### config.mk
export PLATFORM = asap7
export DESIGN_NAME = alu_arbiter_flat
export DESIGN_NICKNAME = d
export VERILOG_FILES = /design/src/rtl/alu_arbiter_if.sv /design/src/rtl/alu_arbiter.sv /design/src/flat_wrapper.sv
export SDC_FILE = /design/constraint.sdc
export NUM_CORES = 1
export LEC_CHECK = 0
export BUFFER_PORTS_ARGS = -buffer_cell BUFx2_ASAP7_75t_R
export CAP_MARGIN = 0
export CORE_MARGIN = 1.2
export CORE_UTILIZATION = 45
export CORNER = TC
export DETAILED_ROUTE_END_ITERATION = 10
export PLACE_DENSITY_LB_ADDON = 0.25
export SETUP_SLACK_MARGIN = 40.0
export SYNTH_ARGS = -nofsm -noshare
export SYNTH_HDL_FRONTEND = slang
export SYNTH_SLANG_ARGS = --single-unit
### constraint.sdc
# times in ps, capacitances in fF
create_clock -name Clock -period 260 [get_ports Clock]
set_input_delay 78 -clock Clock [delete_from_list [all_inputs] [get_ports Clock]]
set_output_delay 78 -clock Clock [all_outputs]
set_load 1 [all_outputs]
### src/rtl/alu_arbiter_if.sv
// Requester-side bus of the shared-ALU arbiter: operation requests in, responses out.
// The master modport is the requester side, the slave modport is the arbiter.
interface alu_arbiter_if #(
   parameter int WIDTH = 32
);
   // Valid/ready: a transfer happens on a rising Clock edge where both valid and
   // ready are high; valid never waits on ready, and payload is sampled only then.
   logic [1:0]       ReqValid;
   logic [1:0]       ReqReady;
   logic [WIDTH-1:0] ReqA0;
   logic [WIDTH-1:0] ReqB0;
   logic [2:0]       ReqF0;
   logic [WIDTH-1:0] ReqA1;
   logic [WIDTH-1:0] ReqB1;
   logic [2:0]       ReqF1;
   logic [1:0]       RspValid;
   logic [1:0]       RspReady;
   logic [WIDTH-1:0] RspResult;
   logic [3:0]       RspStatus;

   modport master (
      output ReqValid, ReqA0, ReqB0, ReqF0, ReqA1, ReqB1, ReqF1, RspReady,
      input  ReqReady, RspValid, RspResult, RspStatus
   );

   modport slave (
      input  ReqValid, ReqA0, ReqB0, ReqF0, ReqA1, ReqB1, ReqF1, RspReady,
      output ReqReady, RspValid, RspResult, RspStatus
   );
endinterface

### src/rtl/alu_arbiter.sv
// Round-robin sequencer sharing one registered ALU between two requesters:
// accept -> ISSUE -> CAPTURE -> RESP, one operation in flight at a time.
module alu_arbiter #(
   parameter int WIDTH = 32
) (
   input  logic             Clock,
   input  logic             ResetN,
   alu_arbiter_if.slave     bus,
   output logic [WIDTH-1:0] AluA,
   output logic [WIDTH-1:0] AluB,
   output logic [2:0]       AluFunc,
   input  logic [WIDTH-1:0] AluResult,
   input  logic [3:0]       AluStatus,
   output logic             Busy,
   output logic [1:0]       dbg_state
);

   typedef enum logic [1:0] {
      IDLE    = 2'd0,
      ISSUE   = 2'd1,
      CAPTURE = 2'd2,
      RESP    = 2'd3
   } state_t;

   state_t           state;
   state_t           state_nxt;
   logic             owner;
   logic             last_grant;
   logic             grant;
   logic             grant_vld;
   logic             accept;
   logic [1:0]       req_ready;
   logic [1:0]       rsp_valid;
   logic [WIDTH-1:0] rsp_result;
   logic [3:0]       rsp_status;

   // Single requester wins outright; on a tie the one not served last wins.
   always_comb begin
      grant_vld = 1'b0;
      grant     = 1'b0;
      case (bus.ReqValid)
         2'b01: begin
            grant_vld = 1'b1;
            grant     = 1'b0;
         end
         2'b10: begin
            grant_vld = 1'b1;
            grant     = 1'b1;
         end
         2'b11: begin
            grant_vld = 1'b1;
            grant     = ~last_grant;
         end
         default: begin
            grant_vld = 1'b0;
            grant     = 1'b0;
         end
      endcase
   end

   always_ff @(posedge Clock or negedge ResetN) begin
      if (!ResetN) begin
         state <= IDLE;
      end else begin
         state <= state_nxt;
      end
   end

   always_comb begin
      state_nxt = state;
      req_ready = 2'b00;
      accept    = 1'b0;
      rsp_valid = 2'b00;
      case (state)
         IDLE: begin
            // Ready is held low while reset is asserted even though state reads IDLE.
            if (grant_vld && ResetN) begin
               req_ready[grant] = 1'b1;
               accept           = 1'b1;
               state_nxt        = ISSUE;
            end
         end
         ISSUE: begin
            state_nxt = CAPTURE;
         end
         CAPTURE: begin
            state_nxt = RESP;
         end
         RESP: begin
            rsp_valid[owner] = 1'b1;
            if (bus.RspReady[owner]) begin
               state_nxt = IDLE;
            end
         end
         default: begin
            state_nxt = IDLE;
         end
      endcase
   end

   always_ff @(posedge Clock or negedge ResetN) begin
      if (!ResetN) begin
         owner      <= 1'b0;
         last_grant <= 1'b1;
         AluA       <= '0;
         AluB       <= '0;
         AluFunc    <= 3'b000;
      end else if (accept) begin
         owner      <= grant;
         last_grant <= grant;
         AluA       <= grant ? bus.ReqA1 : bus.ReqA0;
         AluB       <= grant ? bus.ReqB1 : bus.ReqB0;
         AluFunc    <= grant ? bus.ReqF1 : bus.ReqF0;
      end
   end

   // The ALU status register only tracks add/sub; its value is stale for other codes.
   always_ff @(posedge Clock or negedge ResetN) begin
      if (!ResetN) begin
         rsp_result <= '0;
         rsp_status <= 4'b0000;
      end else if (state == CAPTURE) begin
         rsp_result <= AluResult;
         case (AluFunc)
            3'b000, 3'b001: rsp_status <= AluStatus;
            default:        rsp_status <= 4'b0000;
         endcase
      end
   end

   assign bus.ReqReady  = req_ready;
   assign bus.RspValid  = rsp_valid;
   assign bus.RspResult = rsp_result;
   assign bus.RspStatus = rsp_status;
   assign Busy          = (state != IDLE);
   assign dbg_state     = state;

   a_req_ready_onehot: assert property (
      @(posedge Clock) disable iff (!ResetN) $onehot0(bus.ReqReady));

   a_rsp_valid_onehot: assert property (
      @(posedge Clock) disable iff (!ResetN) $onehot0(bus.RspValid));

   a_rsp_hold: assert property (
      @(posedge Clock) disable iff (!ResetN)
      (state == RESP && !bus.RspReady[owner]) |=> (state == RESP && $stable(rsp_result)
                                                   && $stable(rsp_status)));

endmodule

### src/flat_wrapper.sv
// flat-port wrapper written by rule: the top's interface ports become plain ports
module alu_arbiter_flat 
#(
   parameter int WIDTH = 32
)
  (Clock, ResetN, AluA, AluB, AluFunc, AluResult, AluStatus, Busy, dbg_state, bus_ReqValid, bus_ReqA0, bus_ReqB0, bus_ReqF0, bus_ReqA1, bus_ReqB1, bus_ReqF1, bus_RspReady, bus_ReqReady, bus_RspValid, bus_RspResult, bus_RspStatus);
  alu_arbiter_if #(.WIDTH(WIDTH)) bus_i ();
  input  logic Clock;
  input  logic ResetN;
  output logic [WIDTH-1:0] AluA;
  output logic [WIDTH-1:0] AluB;
  output logic [2:0] AluFunc;
  input  logic [WIDTH-1:0] AluResult;
  input  logic [3:0] AluStatus;
  output logic Busy;
  output logic [1:0] dbg_state;
  input wire logic [$bits(bus_i.ReqValid)-1:0] bus_ReqValid;
  input wire logic [$bits(bus_i.ReqA0)-1:0] bus_ReqA0;
  input wire logic [$bits(bus_i.ReqB0)-1:0] bus_ReqB0;
  input wire logic [$bits(bus_i.ReqF0)-1:0] bus_ReqF0;
  input wire logic [$bits(bus_i.ReqA1)-1:0] bus_ReqA1;
  input wire logic [$bits(bus_i.ReqB1)-1:0] bus_ReqB1;
  input wire logic [$bits(bus_i.ReqF1)-1:0] bus_ReqF1;
  input wire logic [$bits(bus_i.RspReady)-1:0] bus_RspReady;
  output wire logic [$bits(bus_i.ReqReady)-1:0] bus_ReqReady;
  output wire logic [$bits(bus_i.RspValid)-1:0] bus_RspValid;
  output wire logic [$bits(bus_i.RspResult)-1:0] bus_RspResult;
  output wire logic [$bits(bus_i.RspStatus)-1:0] bus_RspStatus;
  assign bus_i.ReqValid = bus_ReqValid;
  assign bus_i.ReqA0 = bus_ReqA0;
  assign bus_i.ReqB0 = bus_ReqB0;
  assign bus_i.ReqF0 = bus_ReqF0;
  assign bus_i.ReqA1 = bus_ReqA1;
  assign bus_i.ReqB1 = bus_ReqB1;
  assign bus_i.ReqF1 = bus_ReqF1;
  assign bus_i.RspReady = bus_RspReady;
  assign bus_ReqReady = bus_i.ReqReady;
  assign bus_RspValid = bus_i.RspValid;
  assign bus_RspResult = bus_i.RspResult;
  assign bus_RspStatus = bus_i.RspStatus;
  alu_arbiter #(.WIDTH(WIDTH)) u_core (.Clock(Clock), .ResetN(ResetN), .bus(bus_i), .AluA(AluA), .AluB(AluB), .AluFunc(AluFunc), .AluResult(AluResult), .AluStatus(AluStatus), .Busy(Busy), .dbg_state(dbg_state));
endmodule
### asap7_excerpts/config.mk
# Excerpt of asap7/config.mk
# A value set with ?= is a default, which the design's own settings replace.
export DONT_USE_CELLS          = *x1p*_ASAP7* *xp*_ASAP7*
export DONT_USE_CELLS          += SDF* ICG*
export IO_PLACER_H             ?= M4
export IO_PLACER_V             ?= M5
export MIN_ROUTING_LAYER       ?= M2
export MIN_CLK_ROUTING_LAYER   ?= M4
export MAX_ROUTING_LAYER       ?= M7
### asap7_excerpts/tech.lef
# Excerpt of asap7/lef/asap7_tech_1x_201209.lef
LAYER M1
  TYPE ROUTING ;
  DIRECTION VERTICAL ;
  PITCH 0.036 ;
  WIDTH 0.018 ;
END M1
LAYER M2
  TYPE ROUTING ;
  DIRECTION HORIZONTAL ;
  WIDTH 0.018 ;
  PITCH 0.045 0.036 ;
END M2
LAYER M3
  TYPE ROUTING ;
  DIRECTION VERTICAL ;
  PITCH 0.036 ;
  WIDTH 0.018 ;
END M3
LAYER M4
  TYPE ROUTING ;
  DIRECTION HORIZONTAL ;
  PITCH 0.048 ;
  WIDTH 0.024 ;
END M4
LAYER M5
  TYPE ROUTING ;
  DIRECTION VERTICAL ;
  PITCH 0.048 ;
  WIDTH 0.024 ;
END M5
LAYER M6
  TYPE ROUTING ;
  DIRECTION HORIZONTAL ;
  PITCH 0.064 ;
  WIDTH 0.032 ;
END M6
LAYER M7
  TYPE ROUTING ;
  DIRECTION VERTICAL ;
  PITCH 0.064 ;
  WIDTH 0.032 ;
  TYPE ROUTING ;
  DIRECTION VERTICAL ;
END M7
# Excerpt of asap7/lef/asap7sc7p5t_28_R_1x_220121a.lef
SITE asap7sc7p5t
  CLASS CORE ;
  SIZE 0.054 BY 0.270 ;
END asap7sc7p5t
### asap7_excerpts/setRC.tcl
# Excerpt of asap7/setRC.tcl
# kohm/um and fF/um, for estimates until the routed wires are extracted.
set_layer_rc -layer M2 -resistance 4.62311E-02 -capacitance 1.84542E-01
set_layer_rc -layer M3 -resistance 3.63251E-02 -capacitance 1.53955E-01
set_layer_rc -layer M4 -resistance 2.03083E-02 -capacitance 1.89434E-01
set_layer_rc -layer M5 -resistance 1.93005E-02 -capacitance 1.71593E-01
set_layer_rc -layer M6 -resistance 1.18619E-02 -capacitance 1.76146E-01
set_layer_rc -layer M7 -resistance 1.25311E-02 -capacitance 1.47030E-01
set_wire_rc -signal -resistance 3.23151E-02 -capacitance 1.73323E-01
set_wire_rc -clock -resistance 5.13971E-02 -capacitance 1.44549E-01
### asap7_excerpts/cells.lib
/* An excerpt, not the whole library; the values are those that the flow read. It holds, for a
   selection of cell families, the type with the most instances after synthesis of run 1. Some cells
   of the worst setup path after synthesis of run 1 are included. Delay tables are given for some
   arcs of that path, cut to the rows and columns near its slews and loads. The other tables are
   samples, cut to their first index points. All files have the units and conditions of the first.
   Other cells, attributes and tables are omitted. */
/* asap7/lib/NLDM/asap7sc7p5t_AO_RVT_TT_nldm_211120.lib.gz */
library (asap7sc7p5t_AO_RVT_TT_nldm_211120) {
  delay_model : table_lookup;
  capacitive_load_unit (1,ff);
  leakage_power_unit : "1pW";
  time_unit : "1ps";
  voltage_unit : "1V";
  nom_temperature : 25;
  nom_voltage : 0.7;
  operating_conditions (PVT_0P7V_25C) {
    process : 1;
    temperature : 25;
    voltage : 0.7;
  }
  power_lut_template (power_template_7x7_x1) {
    variable_1 : input_transition_time;
    variable_2 : total_output_net_capacitance;
  }
  cell (AO21x1_ASAP7_75t_R) {
    area : 0.08748;
    leakage_power () {
      value : 121.333;
    }
    pin (Y) {
      direction : output;
      function : "(A1 * A2) + (B)";
      internal_power () {
        related_pin : "B";
        when : "(!A1 * !A2)";
        rise_power (power_template_7x7_x1) {
          index_1 ("5, 10");
          index_2 ("0.72, 1.44");
          values ( \
            "0.101072, 0.105126", \
            "0.096912, 0.100737" \
          );
        }
      }
    }
    pin (A1) {
      direction : input;
      capacitance : 0.556025;
      rise_capacitance : 0.556025;
      fall_capacitance : 0.547479;
    }
    pin (A2) {
      direction : input;
      capacitance : 0.57002;
      rise_capacitance : 0.57002;
      fall_capacitance : 0.56961;
    }
    pin (B) {
      direction : input;
      capacitance : 0.570737;
      rise_capacitance : 0.56451;
      fall_capacitance : 0.570737;
    }
  }
}
/* asap7/lib/NLDM/asap7sc7p5t_INVBUF_RVT_TT_nldm_220122.lib.gz */
library (asap7sc7p5t_INVBUF_RVT_TT_nldm_211120) {
  lu_table_template (delay_template_7x7_x1) {
    variable_1 : input_net_transition;
    variable_2 : total_output_net_capacitance;
  }
  cell (BUFx6f_ASAP7_75t_R) {
    area : 0.1458;
    pin (Y) {
      direction : output;
      function : "A";
      timing () {
        related_pin : "A";
        timing_sense : positive_unate;
        timing_type : combinational;
        cell_rise (delay_template_7x7_x1) {
          index_1 ("20, 40, 80");
          index_2 ("5.76, 11.52");
          values ( \
            "22.1322, 26.3731", \
            "27.1907, 31.4782", \
            "34.1041, 38.4662" \
          );
        }
      }
    }
    pin (A) {
      direction : input;
      capacitance : 1.20287;
      rise_capacitance : 1.20169;
      fall_capacitance : 1.20287;
    }
  }
  cell (INVx1_ASAP7_75t_R) {
    area : 0.04374;
    leakage_power () {
      value : 51.1588;
    }
    pin (Y) {
      direction : output;
      function : "!A";
      timing () {
        related_pin : "A";
        timing_sense : negative_unate;
        timing_type : combinational;
        cell_fall (delay_template_7x7_x1) {
          index_1 ("10, 20");
          index_2 ("0.72, 1.44");
          values ( \
            "7.71302, 10.1596", \
            "10.1061, 13.3743" \
          );
        }
      }
    }
    pin (A) {
      direction : input;
      capacitance : 0.619928;
      rise_capacitance : 0.619928;
      fall_capacitance : 0.619647;
    }
  }
}
/* asap7/lib/NLDM/asap7sc7p5t_OA_RVT_TT_nldm_211120.lib.gz */
library (asap7sc7p5t_OA_RVT_TT_nldm_211120) {
  lu_table_template (delay_template_7x7_x1) {
    variable_1 : input_net_transition;
    variable_2 : total_output_net_capacitance;
  }
  cell (OA21x2_ASAP7_75t_R) {
    area : 0.10206;
    pin (Y) {
      direction : output;
      function : "(A1 * B) + (A2 * B)";
      timing () {
        related_pin : "A1";
        timing_sense : positive_unate;
        timing_type : combinational;
        cell_fall (delay_template_7x7_x1) {
          index_1 ("5, 10, 20");
          index_2 ("2.88, 5.76");
          values ( \
            "27.3456, 33.0815", \
            "28.5936, 34.3381", \
            "31.1131, 36.8611" \
          );
        }
      }
    }
    pin (A1) {
      direction : input;
      capacitance : 0.554684;
      rise_capacitance : 0.547145;
      fall_capacitance : 0.554684;
    }
    pin (A2) {
      direction : input;
      capacitance : 0.584891;
      rise_capacitance : 0.583924;
      fall_capacitance : 0.584891;
    }
    pin (B) {
      direction : input;
      capacitance : 0.572654;
      rise_capacitance : 0.572654;
      fall_capacitance : 0.565111;
    }
  }
}
/* asap7/lib/NLDM/asap7sc7p5t_SEQ_RVT_TT_nldm_220123.lib */
library (asap7sc7p5t_SEQ_RVT_TT_nldm_220123) {
  power_lut_template (passive_power_template_7x1) {
    variable_1 : input_transition_time;
  }
  cell (DFFASRHQNx1_ASAP7_75t_R) {
    area : 0.37908;
    leakage_power () {
      value : 288.555;
    }
    pin (QN) {
      direction : output;
      function : "IQN";
    }
    pin (CLK) {
      direction : input;
      capacitance : 0.462899;
      rise_capacitance : 0.462899;
      fall_capacitance : 0.461096;
      internal_power () {
        when : "(!D * !RESETN * !SETN * !QN)";
        rise_power (passive_power_template_7x1) {
          index_1 ("5, 10");
          values ( \
            "0.267014, 0.264108" \
          );
        }
      }
    }
    pin (D) {
      direction : input;
      capacitance : 0.561679;
      rise_capacitance : 0.561679;
      fall_capacitance : 0.558755;
    }
    pin (RESETN) {
      direction : input;
      capacitance : 0.73979;
      rise_capacitance : 0.73979;
      fall_capacitance : 0.737324;
    }
    pin (SETN) {
      direction : input;
      capacitance : 1.07945;
      rise_capacitance : 1.07724;
      fall_capacitance : 1.07945;
    }
    ff (IQN,IQNN) {
      clear : "!SETN";
      clocked_on : "CLK";
      next_state : "!D";
      preset : "!RESETN";
    }
  }
}
/* asap7/lib/NLDM/asap7sc7p5t_SIMPLE_RVT_TT_nldm_211120.lib.gz */
library (asap7sc7p5t_SIMPLE_RVT_TT_nldm_211120) {
  lu_table_template (delay_template_7x7_x1) {
    variable_1 : input_net_transition;
    variable_2 : total_output_net_capacitance;
  }
  cell (NAND3x2_ASAP7_75t_R) {
    area : 0.2916;
    pin (Y) {
      direction : output;
      function : "(!A) + (!B) + (!C)";
      timing () {
        related_pin : "C";
        timing_sense : negative_unate;
        timing_type : combinational;
        cell_rise (delay_template_7x7_x1) {
          index_1 ("10, 20, 40");
          index_2 ("2.88, 5.76");
          values ( \
            "19.3712, 25.4416", \
            "22.8768, 28.9642", \
            "30.3928, 36.5125" \
          );
        }
      }
    }
    pin (A) {
      direction : input;
      capacitance : 2.64384;
      rise_capacitance : 2.63564;
      fall_capacitance : 2.64384;
    }
    pin (B) {
      direction : input;
      capacitance : 2.58437;
      rise_capacitance : 2.58437;
      fall_capacitance : 2.48256;
    }
    pin (C) {
      direction : input;
      capacitance : 2.38467;
      rise_capacitance : 2.38467;
      fall_capacitance : 2.26772;
    }
  }
  cell (OR2x2_ASAP7_75t_R) {
    area : 0.08748;
    pin (Y) {
      direction : output;
      function : "(A) + (B)";
      timing () {
        related_pin : "A";
        timing_sense : positive_unate;
        timing_type : combinational;
        cell_rise (delay_template_7x7_x1) {
          index_1 ("10, 20");
          index_2 ("2.88, 5.76");
          values ( \
            "23.8963, 29.9956", \
            "27.2537, 33.3505" \
          );
        }
      }
    }
    pin (A) {
      direction : input;
      capacitance : 0.506717;
      rise_capacitance : 0.495458;
      fall_capacitance : 0.506717;
    }
    pin (B) {
      direction : input;
      capacitance : 0.520764;
      rise_capacitance : 0.520764;
      fall_capacitance : 0.519559;
    }
  }
}
-- Word level (Yosys, flattened, before mapping)
Cells that the tools add are included.
- input bits: 176
- word-level logic and storage cells: 51
- bits in registers: 107
- output and inout bits: 110
- mux-type cells: 20
- reduce and logical (&&, ||, !) cells: 9
- bitwise gates (word level): 1
- eq/ne operators: 9
- order comparisons: 4
- operators by type and width (operator ; count):
    32-bit two-way mux ; 2
    2-bit two-way mux ; 5
    2-bit == test, second input constant ; 4
    2-bit one-hot mux with 4 select lines ; 1
    1-bit two-way mux ; 7
    2-bit by 1-bit == test with 1-bit output, second input constant ; 2
    1-bit by 2-bit less-than comparator with 1-bit output, second input constant ; 2
    4-bit two-way mux ; 1
    2-bit by 1-bit != test with 1-bit output, second input constant ; 2
    3-bit by 1-bit == test with 1-bit output, second input constant ; 1
    1-bit logical AND ; 3
    3-bit zero test ; 1
    3-bit two-way mux ; 1
    3-bit OR reduction ; 1
    1-bit demux with 1-bit select ; 2
    1-bit >= comparator, second input constant ; 2
    2-bit zero test ; 1
    1-bit one-hot mux with 2 select lines ; 1
    2-bit AND reduction ; 1
    2-bit nonzero test ; 1
    2-bit OR reduction ; 1
    1-bit inverter ; 1

-- Longest topological paths before layout
Gate-level depths: netlist of run 1.
- depth in word-level cells: 8
- mapped depth: 6
- depth with buffers taken out: 4

-- Least setup slack after synthesis of run 1
Ideal clock, no wire load.
- path kind: input -> output
- start: input port bus_ReqValid[1]
- end: output port bus_ReqReady[1]
- slack: -16.1 ps
- path buffers: 1
- arrival time: 198.1 ps
- required time: 182.0 ps
- stages on the path: 5
- cells stage by stage: OA21x2 > NAND3x2 > BUFx6f > OR2x2 > INVx1
- cells in the longest elaborated chain, start to end: 8
- elaborated cells between the ends (all ways): 14
- classes of those cells: order compare (2); eq/ne (3); mux (6); reduce/logical (3)
- RTL lines (element ; RTL line ; source):
    start, declared ; flat_wrapper.sv:17 ; input wire logic [$bits(bus_i.ReqValid)-1:0] bus_ReqValid;
    2-bit == test ; alu_arbiter.sv:41 ; case (bus.ReqValid)
    1-bit one-hot mux with 2 select lines ; alu_arbiter.sv:41 ;
    1-bit by 2-bit less-than comparator with 1-bit output (not written as such) or 1-bit >= comparator (tied branches) ; alu_arbiter.sv:78 ; req_ready[grant] = 1'b1;
    1-bit logical AND (not written as such) ; alu_arbiter.sv:78 ;
    1-bit two-way mux (not written as such) ; alu_arbiter.sv:78 ;
    1-bit demux with 1-bit select ; alu_arbiter.sv:78 ;
    2-bit two-way mux * ; alu_arbiter.sv:77 ; if (grant_vld && ResetN) begin
    2-bit two-way mux * ; alu_arbiter.sv:74 ; case (state)
    end, declared ; flat_wrapper.sv:25 ; output wire logic [$bits(bus_i.ReqReady)-1:0] bus_ReqReady;
Every way passes the cells marked *; elsewhere a longest branch is shown, timed or not.

-- Worst setup path after layout of run 1
- start: register u_core.state[1], in the netlist u_core.dbg_state[1]
- end: output port bus_RspValid[1]
- cells in the longest elaborated chain, start to end: 2
- RTL lines (element ; RTL line ; source):
    start, declared ; alu_arbiter.sv:25 ; state_t state;
    start signal, assigned ; alu_arbiter.sv:65 ; state <= state_nxt;
    2-bit == test ; alu_arbiter.sv:74 ;
    2-bit two-way mux ; alu_arbiter.sv:74 ;
    end, declared ; flat_wrapper.sv:26 ; output wire logic [$bits(bus_i.RspValid)-1:0] bus_RspValid;
No other way between the ends.

-- The excerpt's cells in the synthesized netlist of run 1
- cells by type (library cell ; count ; area of all instances (um2)):
    DFFASRHQNx1 ; 107 ; 40.562
    INVx1 ; 107 ; 4.680
    AO21x1 ; 104 ; 9.098
    OA21x2 ; 70 ; 7.144
    NAND3x2 ; 1 ; 0.292
    BUFx6f ; 1 ; 0.146
    OR2x2 ; 1 ; 0.087
    other types (14) ; 236 ; 22.176
    total ; 627 ; 84.185

-- Slew, load and delay along the worst setup path after synthesis of run 1
Ideal clock, no wire load.
- path kind: input -> output
- input arrival: 78.0 ps
- arcs (library cell ; arc ; transitions ; input transition (ps) ; output load (fF) ; arc delay (ps) ; output arrival (ps)):
    OA21x2 ; A1 to Y ; fall to fall ; 0.0 ; 3.38 ; 27.1 ; 105.1
    NAND3x2 ; C to Y ; fall to rise ; 17.8 ; 5.48 ; 27.6 ; 132.7
    BUFx6f ; A to Y ; rise to rise ; 37.9 ; 7.60 ; 28.0 ; 160.7
    OR2x2 ; A to Y ; rise to rise ; 16.2 ; 3.12 ; 26.5 ; 187.2
    INVx1 ; A to Y ; rise to fall ; 18.1 ; 1.00 ; 10.9 ; 198.1
- arrival time: 198.1 ps
- required time: 182.0 ps
- slack: -16.1 ps

==> results.cfg, run 1 <==
[placed_design]
port_buffers = 285
dp_slack_ps = -27.4
dp_hpwl_mm = 1.62
gp_congestion = 0.545

[floorplan]
top_level_ports = 286
rows = 50
die-area_um2 = 258
die_y_um = 16.1
die_w_um = 16.1
initial_core_util = 0.458
core-area_um2 = 184

[layout]
antenna_cells = 0
drive_gt1_frac = 0.602
finish.net_count = 1343
area_growth_pct = 66.4

[timing]
final.setup_skew_ps = 5.92
final-max-slew-violation-count = 0
relSlewSlack = 0.453
finalHoldViolCount = 0
setup_tns_ps = -1171
min_period_over_period = 1.22
fmax_mhz = 3150
max_slew.worst_pin.slew_ps = 175
fin_crit_ps = 317
rsz0062_at_grt = true
finalSetupViolCount = 43
worst_slack_ps = -57.4

[drt]
antenna_left = 0
initialDrtViolationCount = 271
wirelength_mm = 2.69
vias = 8095
avgRoutedWirePerCell_um = 2.11
dr.pass1.iters = 4
viasPerCell = 6.36
drcViolationCount = 0

[run_status]
violations = negative setup slack
status = finished, violations left

[power_and_ir_drop]
leakage_nw = 127
p_per_area_mw_per_mm2 = 24800
ir_drop_mv = 8.07

[cts]
clk_latency_ps = 68
clockBufferDepth = 2
cts_tree = done
cts_sinks = 107
cts_root_buf = BUFx4
cts_buffers = 9
path_clk_slew_ps = 33
htree_levels = 3

[setup_path]
cp_common_cell = BUFx3
crit_family = flip-flops
worstSetupPathType = flip-flop to output port
cp.required_ps = 182
start_kind = flip-flop
end_kind = output port
critical_path.cell_chain = BUFx3 > OR3x1 > INVx1 > BUFx3
crit_slowest_cell = DFFASRHQNx1
max_stage_delay_ps = 84
path_max_fanout = 4
arrival_ps = 239
path_buf_inv = 3

[grt]
grt_pass1_vias = 7446
grt_remaining_overflow = 0
grt_max_degree = 84
grt_pass1_wl_mm = 3.79
grt_usage = 0.113

[synthesis]
ys_ff_latch = 107
synth_top_area_share = 0.482
ys_top_cells_by_area = DFFASRHQNx1, AO21x1, OA211x2
syn_inst = 627
synth-async-reset-ratio = 1.00
avgSynthCellArea_um2 = 0.134
synth_warnings = 1
synth-main-ff-cell = DFFASRHQNx1
synth_top_cell_by_area = DFFASRHQNx1
synth_common_cells = DFFASRHQNx1, INVx1, AO21x1
synthDistinctLibCells = 21
syn_area_um2 = 84.2
yosysSeqAreaShare = 0.482

[min_path]
hold_class = input pin to flip-flop

[run]
cap_viol_max_count = 0
-- repair_timing --
action                                  in CTS  in global routing
endpoints found under the setup margin     209                213
setup buffers                               98                 41
pin swaps                                   13                 34
cloned                                      10                 16
hold buffers                                 0                  0
gates resized for setup                    177                114
-- state kept, by name, indices dropped and copies added, names as in the netlist --
signal,count
u_core.dbg_state,2
u_core.AluFunc,3
u_core.bus.RspResult,32
u_core.last_grant,1
u_core.AluB,32
u_core.AluA,32
u_core.owner,1
u_core.bus.RspStatus,4
-- area by class of cell --
class                           count  area (um2)
Timing Repair Buffer              473        45.7
Sequential cell                   107        40.6
Clock inverter                      3       0.510
Multi-Input combinational cell    360        39.1
Tap cell                          100        2.92
Clock buffer                       13        1.68
Tie cell                          107        4.68
Fill cell                         854        43.6
Inverter                          109        4.97
-- path summary, 6_finish.rpt --
| kind | start | end | slack (ps) | cells past startpoint |
|---|---|---|---|---|
| worst max register to register | u_core.dbg_state[1] | u_core.bus.RspResult[25] | -30 | 10 |
| worst min-delay path | AluResult[28] | u_core.bus.RspResult[28] | 24 | 2 |
| min in group asynchronous | ResetN | u_core.bus.RspResult[4] | 29 | 2 |
| worst max-delay path | u_core.dbg_state[1] | bus_RspValid[1] | -57 | 4 |
| max in group asynchronous | ResetN | u_core.last_grant | 79 | 3 |
| worst min register to register | u_core.AluB[30] | u_core.AluB[30] | 69 | 2 |
-- metal layers --
layer / GRT usage / routed length, um
M6: 0 / 0
M7: 0 / 0
M2: 0.245 / 889
M5: 0.0468 / 166
M3: 0.218 / 1300
M4: 0.0437 / 334
-- metrics by stage --
| step | hold slack, ps | util | instances | instance area, um2 | total power, mW |
|---|---|---|---|---|---|
| 2_1_floorplan | 51.3 | - | 733 | 89.3 | 1.87 |
| 3_3_place_gp | 69.9 | 0.607 | 1091 | 112 | 2.25 |
| 3_5_place_dp | 70.1 | 0.607 | 1091 | 112 | 2.26 |
| 4_1_cts | 22.6 | 0.699 | 1215 | 128 | 3.15 |
| 5_1_grt | 19.3 | 0.763 | 1272 | 140 | 3.58 |
| 6_report | 24.5 | 0.763 | 1272 | 140 | 3.48 |
-- cell usage in the layout, fill, tap and decap left out, types with 2 or more instances in the layout --
master       count
BUFx2          176
INVx3            3
NAND2x2         40
BUFx12f         30
BUFx8            2
OR3x1            2
NOR2x2          28
NOR2x1           8
AND2x4           2
OA21x2          70
AND3x1           2
OAI21x1          3
INVx1          105
DFFASRHQNx1    107
AO21x1         104
NAND2x1         29
OA211x2         67
BUFx6f          21
BUFx10           3
BUFx3          243
TIEHIx1        107
BUFx4            9
-- kinds of logic after synthesis --
| kind of cell | share of synthesized area |
|---|---|
| compound gates | 0.290 |
| simple gates | 0.123 |
| buf+inv | 0.105 |
| other cells | 0.000520 |
| flops | 0.482 |
-- power breakdown --
group,internal (mW),switching (mW)
combinational,1.34,0.870
clock,0.128,0.166
sequential,0.828,0.149
total,2.29,1.18
Power figures use the tool's default switching activity.
==> run 2: changes to the inputs <==
--- a/config.mk
+++ b/config.mk
@@ -13,6 +13,7 @@
 export DETAILED_ROUTE_END_ITERATION = 10
 export PLACE_DENSITY_LB_ADDON = 0.25
 export SETUP_SLACK_MARGIN = 40.0
+export SKIP_LAST_GASP = 1
 export SYNTH_ARGS = -nofsm -noshare
 export SYNTH_HDL_FRONTEND = slang
 export SYNTH_SLANG_ARGS = --single-unit
==> results.cfg, run 2 (synthesis gave the netlist of run 1 again) <==
[run_status]
status = finished, violations left
violations = negative setup slack

[timing]
max_slew.worst_pin.slew_ps = 178
min_period_over_period = 1.23
worst_slack_ps = -59.6
fmax_mhz = 3130
final.setup_skew_ps = 6.00
whs_ps = 23.7
rsz0062_at_grt = true
final-max-slew-violation-count = 0
fin_crit_ps = 320
relSlewSlack = 0.444
finalHoldViolCount = 0
finalSetupViolCount = 56
setup_tns_ps = -1326

[grt]
grt_pass1_wl_mm = 3.77
grt_remaining_overflow = 0
grt_pass1_vias = 7429
grt_usage = 0.112
grt_max_degree = 84

[power_and_ir_drop]
ir_drop_mv = 8.17
leakage_nw = 132
pwr-share-comb = 0.638
netSwitchingFraction = 0.341
power.switching_mw = 1.20
p_per_area_mw_per_mm2 = 24800
pwr-share-clk = 0.084
p_int_mw = 2.33
pwr-share-seq = 0.278

[cts]
cts_tree = done
ctsHoldBuffers = 0
cts_buffers = 9
cts_sinks = 107
path_clk_slew_ps = 33
htree_levels = 3
clk_latency_ps = 68
clockBufferDepth = 2
cts_root_buf = BUFx4

[setup_path]
worstSetupPathType = flip-flop to output port
critical_path.cell_chain = BUFx3 > OR3x1 > INVx1 > BUFx3
rr_worst_depth = 10
crit_family = flip-flops
path_buf_inv = 3
cp_common_cell = BUFx3
end_kind = output port
max_stage_delay_ps = 84
start_kind = flip-flop
critical_path_depth = 4
path_max_fanout = 4
cp.required_ps = 182
arrival_ps = 242
crit_slowest_cell = DFFASRHQNx1

[placed_design]
dp_slack_ps = -27.4
dp_hpwl_mm = 1.62
port_buffers = 285
gp_congestion = 0.545

[min_path]
hold_class = input pin to flip-flop
hold_depth = 2

[layout]
drive_gt1_frac = 0.605
area_growth_pct = 68.9
antenna_cells = 0
finish.net_count = 1357
fill_cells = 806
mostFrequentLayoutCells = BUFx3, BUFx2, DFFASRHQNx1, TIEHIx1, INVx1
mostFrequentLayoutCell = BUFx3

[floorplan]
rows = 50
die_w_um = 16.1
core-area_um2 = 184
die_y_um = 16.1
top_level_ports = 286
die-area_um2 = 258
initial_core_util = 0.458

[drt]
avgRoutedWirePerCell_um = 2.16
routed-wl-m4_um = 334
wl_m3_mm = 1.35
initialDrtViolationCount = 252
vias = 8251
drcViolationCount = 0
viasPerCell = 6.42
wirelength_mm = 2.78
dr.pass1.iters = 4
antenna_left = 0
wl_m2_um = 920

[run]
cap_viol_max_count = 0
==> run 2: worst reg2reg max path, stage delays in order, from the launching register on <==
cell and delay (ps):
DFFASRHQNx1 83, BUFx3 30, INVx3 8, BUFx6f 17, BUFx6f 16, BUFx6f 17
AND2x6 27, BUFx6f 24, BUFx12f 20, NOR2x2 12, AO21x1 19
==> run 2: path summary, 6_finish.rpt <==
check	end	slack, ps	startpoint
min reg2reg	u_core.AluB[28]	69	u_core.AluB[28]
min	u_core.bus.RspResult[27]	24	AluResult[27]
max in group asynchronous	u_core.last_grant	74	ResetN
min in group asynchronous	u_core.bus.RspResult[4]	29	ResetN
max reg2reg	u_core.bus.RspResult[17]	-34	u_core.dbg_state[1]
max	bus_RspValid[1]	-60	u_core.dbg_state[1]
==> run 2: cell type report <==
cell class	count	area (um2)	area share
flip-flops and latches	107	40.6	0.285
clock inverters	3	0.510	0.00359
tie cells	107	4.68	0.0329
multi-input cells	360	39.0	0.274
clock buffers	13	1.68	0.0118
repair buffers	487	47.9	0.337
well taps	100	2.92	0.0205
inverters	109	4.96	0.0349
==> run 2: power groups by stage <==
stage	Clock, mW	Combinational [mW]	Sequential (mW)
after floorplan	0	0.875	0.995
after global placement	0	1.24	1.02
after detailed placement	0	1.25	1.02
after CTS	0.294	1.88	0.973
after global routing	0.309	2.33	0.995
final	0.296	2.25	0.982
==> run 2: per-stage QoR <==
stage	instances	power, mW	util	area [um2]
finish	1286	3.53	0.774	142
global route	1286	3.64	0.774	142
CTS	1215	3.14	0.697	128
detailed placement	1091	2.26	0.607	112
global placement	1091	2.25	0.607	112
floorplan	733	1.87	-	89.3
==> run 2: what timing repair did <==
item                                    4_1_cts  5_1_grt
pin swaps                                    10       19
setup buffers                                98       56
gates resized for setup                     170      130
cloned                                       10       15
endpoints found under the setup margin      209      213
==> run 2: layer usage <==
| metal | share of wire | global-route usage |
|---|---|---|
| M3 | 0.49 | 0.217 |
| M2 | 0.33 | 0.243 |
| M6 | 0 | 0 |
| M4 | 0.12 | 0.0438 |
| M7 | 0 | 0 |
| M5 | 0.062 | 0.0468 |
==> run 3: changes to the inputs <==
--- a/config.mk
+++ b/config.mk
@@ -11,7 +11,7 @@
 export CORE_UTILIZATION = 45
 export CORNER = TC
 export DETAILED_ROUTE_END_ITERATION = 10
-export PLACE_DENSITY_LB_ADDON = 0.25
+export PLACE_DENSITY = 0.79
 export SETUP_SLACK_MARGIN = 40.0
 export SKIP_LAST_GASP = 1
 export SYNTH_ARGS = -nofsm -noshare
==> results.cfg, run 3 (synthesis gave the netlist of run 1 again) <==
[grt]
grt_usage = 0.114
grt_pass1_vias = 7171
grt_max_degree = 105
grt_remaining_overflow = 0
grt_pass1_wl_mm = 3.78

[drt]
antenna_left = 0
drcViolationCount = 0
viasPerCell = 6.41
initialDrtViolationCount = 213
dr.pass1.iters = 4
avgRoutedWirePerCell_um = 2.17
vias = 8102
wirelength_mm = 2.74

[cts]
cts_buffers = 9
clockBufferDepth = 2
clk_latency_ps = 67
cts_tree = done
htree_levels = 3
cts_root_buf = BUFx4
ctsHoldBuffers = 0
cts_sinks = 107
path_clk_slew_ps = 32

[timing]
rsz0062_at_grt = true
finalHoldViolCount = 0
worst_slack_ps = -48.4
relSlewSlack = 0.375
final.setup_skew_ps = 5.23
finalSetupViolCount = 33
final-max-slew-violation-count = 0
max_slew.worst_pin.slew_ps = 200
fin_crit_ps = 308
fmax_mhz = 3240
setup_tns_ps = -333
min_period_over_period = 1.19

[setup_path]
worstSetupPathType = flip-flop to output port
cp.required_ps = 182
rrSetupSlack_ps = -12
r2r-start = u_core.dbg_state[1]
rr_worst_depth = 9
arrival_ps = 230
path_max_fanout = 2
end_kind = output port
start_kind = flip-flop
timing.rr.end = u_core.bus.RspResult[24]

[layout]
seqCellArea_um2 = 40.6
mostFrequentLayoutCell = BUFx3
fill_cells = 886
drive_gt1_frac = 0.572
area_growth_pct = 61.6
finish.net_count = 1335
antenna_cells = 0
mostFrequentLayoutCells = BUFx3, BUFx2, DFFASRHQNx1, TIEHIx1, INVx1
multiInputGateArea_um2 = 37.2
final_area_um2 = 136

[placed_design]
dp_hpwl_mm = 1.67
gp_congestion = 0.566
dp_slack_ps = -26.1
port_buffers = 285
dpl_cell_area_um2 = 112

[floorplan]
die_w_um = 16.1
initial_core_util = 0.458
core-area_um2 = 184
rows = 50
die_y_um = 16.1
top_level_ports = 286
die-area_um2 = 258

[min_path]
hold_class = input pin to asynchronous set/reset pin

[run_status]
violations = negative setup slack
status = finished, violations left

[power_and_ir_drop]
p_per_area_mw_per_mm2 = 25200
ir_drop_mv = 7.27
leakage_nw = 117

[run]
cap_viol_max_count = 0
run 3: cell type report:
type	count	share of cell area
timing repair buffer	466	0.324
sequential	107	0.298
multi-input combinational	359	0.274
inverter	109	0.0363
tie	107	0.0344
tap	100	0.0214
clock buffer	13	0.0104
clock inverter	3	0.00193
run 3: routing by layer:
metal / share of wire / vias up / global-route usage / routed length [um]
M1: - / 2996 / - / -
M2: 0.33 / 4292 / 0.254 / 901
M3: 0.47 / 650 / 0.203 / 1290
M4: 0.13 / 156 / 0.0521 / 359
M5: 0.068 / 6 / 0.0576 / 185
M6: 0 / 2 / 0 / 0
M7: 0.00073 / - / 0 / 2
run 3: metrics by stage:
stage,cells,hold WS [ps],utilization,total power [mW]
6_report,1264,17.6,0.741,3.42
3_5_place_dp,1094,70.2,0.609,2.27
2_1_floorplan,733,51.3,-,1.87
5_1_grt,1264,11.2,0.741,3.53
4_1_cts,1220,14.4,0.702,3.13
3_3_place_gp,1094,69.9,0.609,2.25
run 3: worst max path at each step:
| stage | start | to | slack [ps] |
|---|---|---|---|
| 2_1_floorplan | bus_ReqValid[0] | bus_ReqReady[1] | -8 |
| 3_3_place_gp | bus_ReqValid[0] | bus_ReqReady[0] | -24 |
| 3_5_place_dp | bus_ReqValid[0] | bus_ReqReady[0] | -26 |
| 4_1_cts | u_core.dbg_state[1] | bus_RspValid[1] | -54 |
| 5_1_grt | u_core.dbg_state[0] | bus_ReqReady[1] | -57 |
| 6_report | u_core.dbg_state[1] | bus_ReqReady[1] | -48 |
run 3: worst max-delay path: stages (launching register included):
cell         delay (ps)
DFFASRHQNx1          68
BUFx3                28
NAND3x2              18
OR2x6                26
INVx3                 7
BUFx6f               15
run 3: timing repair:
action                                  CTS  global route
gates cloned                             11             5
pin swaps                                11             9
gates resized for setup                 183            58
hold endpoints to repair                  0             0
setup buffers                            99            39
endpoints found under the setup margin  213           211
run 3: report_power, final:
| group | leakage [nW] | total (mW) | internal, mW | switching, mW |
|---|---|---|---|---|
| logic | 95.6 | 2.18 | 1.33 | 0.854 |
| clock network | 2.00 | 0.264 | 0.102 | 0.163 |
| registers | 19.6 | 0.978 | 0.828 | 0.149 |
